**config.mk**
```make
export PLATFORM = ihp-sg13g2
export DESIGN_NAME = serial_subtractor
export DESIGN_NICKNAME = d
export VERILOG_FILES = /design/src/rtl/serial_subtractor.sv
export SDC_FILE = /design/constraint.sdc
export NUM_CORES = 1
export LEC_CHECK = 0
export BUFFER_PORTS_ARGS = -buffer_cell sg13g2_buf_2
export CAP_MARGIN = 20
export CORE_AREA = 30 30 93 96
export DETAILED_ROUTE_END_ITERATION = 8
export DIE_AREA = 0 0 123 126
export GPL_TIMING_DRIVEN = 0
export PLACE_DENSITY = 0.66
export SLEW_MARGIN = 10
export SYNTH_ARGS = -nofsm -noshare
export SYNTH_HDL_FRONTEND = slang
export SYNTH_SLANG_ARGS = --single-unit
export TNS_END_PERCENT = 100
```
**constraint.sdc**
```tcl
create_clock -name clk -period 1.1 [get_ports clk]
set_input_delay 0.11 -clock clk [delete_from_list [all_inputs] [get_ports clk]]
set_output_delay 0.11 -clock clk [all_outputs]
set_load 0.01 [all_outputs]
```
**src/rtl/serial_subtractor.sv**
```systemverilog
// Bit-serial subtractor: {bout,diff} = a - b - bin, one bit per clock, LSB first.
// Define SERIAL_SUB_OVERFLOW_EN to add the signed-overflow output ovf.
module serial_subtractor #(
  parameter int WIDTH = 4
) (
  input  logic             clk,
  input  logic             rst,
  input  logic             start,
  input  logic [WIDTH-1:0] a,
  input  logic [WIDTH-1:0] b,
  input  logic             bin,
  output logic             busy,
  output logic             done,
  output logic [WIDTH-1:0] diff,
  output logic             bout
`ifdef SERIAL_SUB_OVERFLOW_EN
  ,
  output logic             ovf
`endif
);

  localparam int CW = $clog2(WIDTH) + 1;

  typedef enum logic [1:0] {
    IDLE  = 2'd0,
    SHIFT = 2'd1,
    DONE  = 2'd2
  } state_t;

  state_t state, state_n;

  logic [WIDTH-1:0] a_sr;
  logic [WIDTH-1:0] b_sr;
  logic             borrow;
  logic [CW-1:0]    count;
  logic             d;
  logic             nb;
  logic             last;

  assign d    = a_sr[0] ^ b_sr[0] ^ borrow;
  assign nb   = (~a_sr[0] & b_sr[0]) |
                (~(a_sr[0] ^ b_sr[0]) & borrow);
  assign last = (count == CW'(WIDTH - 1));

  always_ff @(posedge clk or posedge rst) begin
    if (rst) state <= IDLE;
    else     state <= state_n;
  end

  always_comb begin
    state_n = state;
    busy    = 1'b0;
    done    = 1'b0;
    unique case (state)
      IDLE: begin
        if (start) state_n = SHIFT;
      end
      SHIFT: begin
        busy = 1'b1;
        if (last) state_n = DONE;
      end
      DONE: begin
        busy    = 1'b1;
        done    = 1'b1;
        state_n = IDLE;
      end
      default: state_n = IDLE;
    endcase
  end

`ifdef SERIAL_SUB_OVERFLOW_EN
  // Operand sign bits, kept because the shift registers lose them.
  logic [1:0] msb;

  always_ff @(posedge clk or posedge rst) begin
    if (rst) begin
      msb <= '0;
      ovf <= 1'b0;
    end else if (state == IDLE && start) begin
      msb <= {a[WIDTH-1], b[WIDTH-1]};
    end else if (state == SHIFT && last) begin
      ovf <= (msb[1] != msb[0]) && (d != msb[1]);
    end
  end
`endif

  always_ff @(posedge clk or posedge rst) begin
    if (rst) begin
      a_sr   <= '0;
      b_sr   <= '0;
      borrow <= 1'b0;
      count  <= '0;
      diff   <= '0;
      bout   <= 1'b0;
    end else begin
      unique case (state)
        IDLE: begin
          if (start) begin
            a_sr   <= a;
            b_sr   <= b;
            borrow <= bin;
            count  <= '0;
          end
        end
        SHIFT: begin
          a_sr   <= a_sr >> 1;
          b_sr   <= b_sr >> 1;
          diff   <= {d, diff[WIDTH-1:1]};
          borrow <= nb;
          count  <= count + CW'(1);
          if (last) bout <= nb;
        end
        default: ;
      endcase
    end
  end

endmodule

```
==> insert_results.sql <==
INSERT INTO impl_metrics (metric_group, metric, value, unit) VALUES
('timing', 'setup_viol', '0', ''),
('synthesis', 'yosys.area.top_type', 'sg13g2_dfrbpq_1', ''),
('critical_path', 'critPathArrivalTime', '920', 'ps'),
('synthesis', 'mappedNetlistArea', '1707', 'sq um'),
('die', 'floorplan.tapcells', '0', ''),
('die', 'die_x', '123', 'um'),
('cells_and_area', 'final_nets', '140', ''),
('critical_path', 'critPathRequiredTime', '990', 'ps'),
('power', 'combinational_share_of_power', '0.336', ''),
('cells_and_area', 'num-fill-cells', '249', ''),
('power', 'power-per-cell-area', '1288', 'nW/um^2'),
('synthesis', 'synth-seq-area-share', '0.5453', ''),
('power', 'clockPowerShare', '0.094', ''),
('critical_path', 'critical_path.reg2reg.startpoint', 'state[0]', ''),
('power', 'power_switching', '0.6969', 'mW'),
('clock_tree', 'tritoncts_num_sinks', '19', ''),
('timing', 'worst_slew_pin_slew', '239.5', 'ps'),
('place', 'preCtsSetupSlack', '-30.16', 'ps'),
('timing', 'post-route-period-util', '0.9365', ''),
('critical_path', 'timing.critical_path.from_type', 'register', ''),
('synthesis', 'syn-instance-count', '96', ''),
('critical_path', 'cp_max_fo', '8', ''),
('clock_tree', 'tritoncts_clock_tree', 'done', ''),
('route', 'vias_per_cell', '6.315', ''),
('route', 'wl', '3385', 'um'),
('grt', 'number_of_global_route_vias_before_repair', '845', ''),
('place', 'io_buffer_count', '17', ''),
('die', 'core_area', '4010', 'sq um'),
('synthesis', 'synth.net_count', '108', ''),
('route', 'drt_iter0_markers', '78', ''),
('synthesis', 'synth.distinct_cells', '20', ''),
('place', 'hpwlAfterDp', '2582', 'um'),
('clock_tree', 'numCtsBuffers', '5', ''),
('clock_tree', 'buffer_depth_of_the_longest_clock_path', '2', ''),
('timing', 'slew_headroom', '0.9045', ''),
('timing', 'timing.final.crit_period', '1030', 'ps'),
('power', 'netSwitchingFraction', '0.2691', ''),
('cells_and_area', 'register_area', '932.6', 'sq um'),
('critical_path', 'timing.critical_path.from', 'state[0]', ''),
('grt', 'antenna_found_initial', '0', ''),
('timing', 'achievable-frequency', '970.7', 'MHz'),
('timing', 'rsz0062_at_grt', 'no', ''),
('timing', 'finalHoldWorstSlack', '128.8', 'ps'),
('flow_run', 'max-cap-violations', '0', ''),
('die', 'row_count', '17', ''),
('die', 'floorplan.initialDensity', '0.4258', ''),
('cells_and_area', 'multi_input_area', '678.6', 'sq um'),
('clock_tree', 'clk_root_buffer_cell', 'sg13g2_buf_2', ''),
('synthesis', 'post-synth-top-area-fraction', '0.5453', ''),
('cells_and_area', 'drive_gt1_frac', '0.2520', ''),
('timing', 'clock-skew-final', '10.35', 'ps'),
('die', 'die_area', '15500', 'sq um'),
('worst_hold_path', 'min-delay-path-class', 'primary input to register', ''),
('timing', 'pins_over_their_fanout_limit', '0', ''),
('route', 'num_vias', '802', ''),
('timing', 'worst_slack', '69.80', 'ps'),
('synthesis', 'yosys_register_bits', '19', ''),
('cells_and_area', 'area.growth.synth_to_final', '17.75', '%'),
('timing', 'timing_max_transition_violations_final', '0', ''),
('route', 'drc_errors', '0', ''),
('die', 'num_io_pins', '19', ''),
('clock_tree', 'clk_latency', '190', 'ps'),
('power', 'ir_drop_worst_case_vdd', '0.005359', 'V'),
('synthesis', 'syn-mean-instance-area', '17.78', 'sq um'),
('route', 'routed_wire_length_per_instance', '26.65', 'um'),
('grt', 'gr-total-overflow', '0', ''),
('cells_and_area', 'antennaDiodeCount', '0', ''),
('grt', 'grt_start_max_net_pins', '9', ''),
('clock_tree', 'path_clk_slew', '60', 'ps'),
('critical_path', 'timing.setup.critical_path_class', 'register to output pin', ''),
('synthesis', 'ys.warnings.count', '1', ''),
('grt', 'gr-usage-all-layers', '0.03157', ''),
('die', 'die_h', '126', 'um'),
('place', 'routabilityCongestion', '0.5033', ''),
('grt', 'grt_pass1_wl', '5356', 'um'),
('route', 'final_antenna_net_count', '0', ''),
('synthesis', 'synth_area_leaders', 'sg13g2_dfrbpq_1 (55%), sg13g2_o21ai_1 (12%), sg13g2_mux2_1 (6.4%)', ''),
('timing', 'finalHoldViolations', '0', ''),
('worst_hold_path', 'hold_path.startpoint', 'a[3]', ''),
('route', 'first_pass_iters', '6', ''),
('power', 'internal_power', '1.893', 'mW'),
('power', 'power.static_leakage', '132.8', 'nW'),
('power', 'sequentialPowerShare', '0.570', ''),
('clock_tree', 'cts.htree.levels', '2', ''),
('critical_path', 'worst_setup_path_end_kind', 'output pin', ''),
('outcome', 'outcome', 'finished, final reports clean', '');
[kinds of logic after synthesis]
family / after synthesis / share of synthesized area
and+or+nand+nor: 25 / 0.1318
xor gates and xnor gates: 3 / 0.02551
AOI/OAI and AO/OA: 31 / 0.1763
buffers and inverters: 12 / 0.05740
DFF: 19 / 0.5453
muxes: 6 / 0.06377
[worst paths after layout]
path                             to  slack, ps  cells after the start
setup / recovery               busy         70                      5
hold / removal              a_sr[3]        130                      3
setup reg to reg             borrow        120                      5
hold reg to reg             a_sr[2]        310                      2
max in group asynchronous   diff[0]        540                      4
min in group asynchronous  state[1]        240                      3
[routing by layer]
layer	share of wire	wire, um	vias up	global-route usage
Metal4	0.0086	29	0	0
Metal5	0	0	-	0
Metal2	0.50	1698	379	0.07320
Metal1	-	-	409	-
Metal3	0.49	1656	14	0.05516
[Yosys cell counts]
| master | number |
|---|---|
| sg13g2_or2_1 | 3 |
| sg13g2_nor4_1 | 1 |
| sg13g2_nor2b_1 | 9 |
| sg13g2_nor3_1 | 1 |
| sg13g2_o21ai_1 | 22 |
| sg13g2_mux2_1 | 6 |
| sg13g2_xnor2_1 | 1 |
| sg13g2_buf_1 | 2 |
| sg13g2_a221oi_1 | 1 |
| sg13g2_dfrbpq_1 | 19 |
| sg13g2_nor2_2 | 1 |
| sg13g2_nand2_1 | 5 |
| sg13g2_nor3_2 | 1 |
| sg13g2_xor2_1 | 2 |
| sg13g2_inv_1 | 5 |
| sg13g2_nor2_1 | 2 |
| sg13g2_buf_4 | 2 |
| sg13g2_a22oi_1 | 8 |
| sg13g2_buf_2 | 3 |
| sg13g2_nand2b_1 | 2 |
[sequential cells by signal (all words and copies together) (netlist names)]
register,flops
a_sr,4
b_sr,4
state,2
borrow,1
count,3
bout,1
diff,4
[repair_timing]
action                     CTS  global route
pin swaps                    0             0
hold buffers                 0             0
resized for setup            7             2
setup buffers                0             0
setup endpoints to repair    6             2
[worst max-delay path, cell delays in order, from the launching register on]
cell and delay (ps):
sg13g2_dfrbpq_2 230, sg13g2_buf_8 100, sg13g2_buf_2 80, sg13g2_buf_4 110, sg13g2_xor2_1 100, sg13g2_buf_2 100
[cell type report]
cell class | count | share of cell area
Sequential cell | 19 | 0.4639
Multi-Input combinational cell | 65 | 0.3375
Timing Repair Buffer | 26 | 0.1291
Buffer | 6 | 0.03069
Clock buffer | 5 | 0.02256
Inverter | 5 | 0.01354
Clock inverter | 1 | 0.002708
[per-stage QoR]
stage	cells	total power [mW]	setup TNS, ps	cell area [sq um]	util
after floorplan	96	2.036	0	1707	-
after global placement	113	2.260	0	1862	0.4643
after detailed placement	122	2.318	-30.16	1927	0.4805
after CTS	127	2.593	0	1996	0.4977
after global routing	127	2.746	0	2010	0.5014
final	127	2.590	0	2010	0.5014
[cell usage in the layout (no fill, tap or decap)]
| master | instances |
|---|---|
| sg13g2_nand2b_1 | 2 |
| sg13g2_xnor2_1 | 1 |
| sg13g2_nor2_1 | 2 |
| sg13g2_nor2b_1 | 9 |
| sg13g2_o21ai_1 | 22 |
| sg13g2_a221oi_1 | 1 |
| sg13g2_buf_2 | 24 |
| sg13g2_dfrbpq_1 | 18 |
| sg13g2_nor4_1 | 1 |
| sg13g2_buf_4 | 3 |
| sg13g2_nor3_1 | 1 |
| sg13g2_xor2_1 | 2 |
| sg13g2_buf_8 | 2 |
| sg13g2_mux2_1 | 6 |
| sg13g2_or2_1 | 3 |
| sg13g2_nor3_2 | 1 |
| sg13g2_buf_1 | 8 |
| sg13g2_dfrbpq_2 | 1 |
| sg13g2_a22oi_1 | 8 |
| sg13g2_inv_1 | 6 |
| sg13g2_nor2_2 | 1 |
| sg13g2_nand2_1 | 5 |
[power by group through the flow]
stage                     Combinational, mW  Clock, mW  Sequential [mW]
after floorplan                       0.571          0             1.47
after global placement                0.792          0             1.47
after detailed placement              0.839          0             1.48
after CTS                             0.864      0.250             1.48
after global routing                  0.969      0.277             1.50
final                                 0.871      0.243             1.48
No activity file was read; power rests on OpenSTA's default activity.
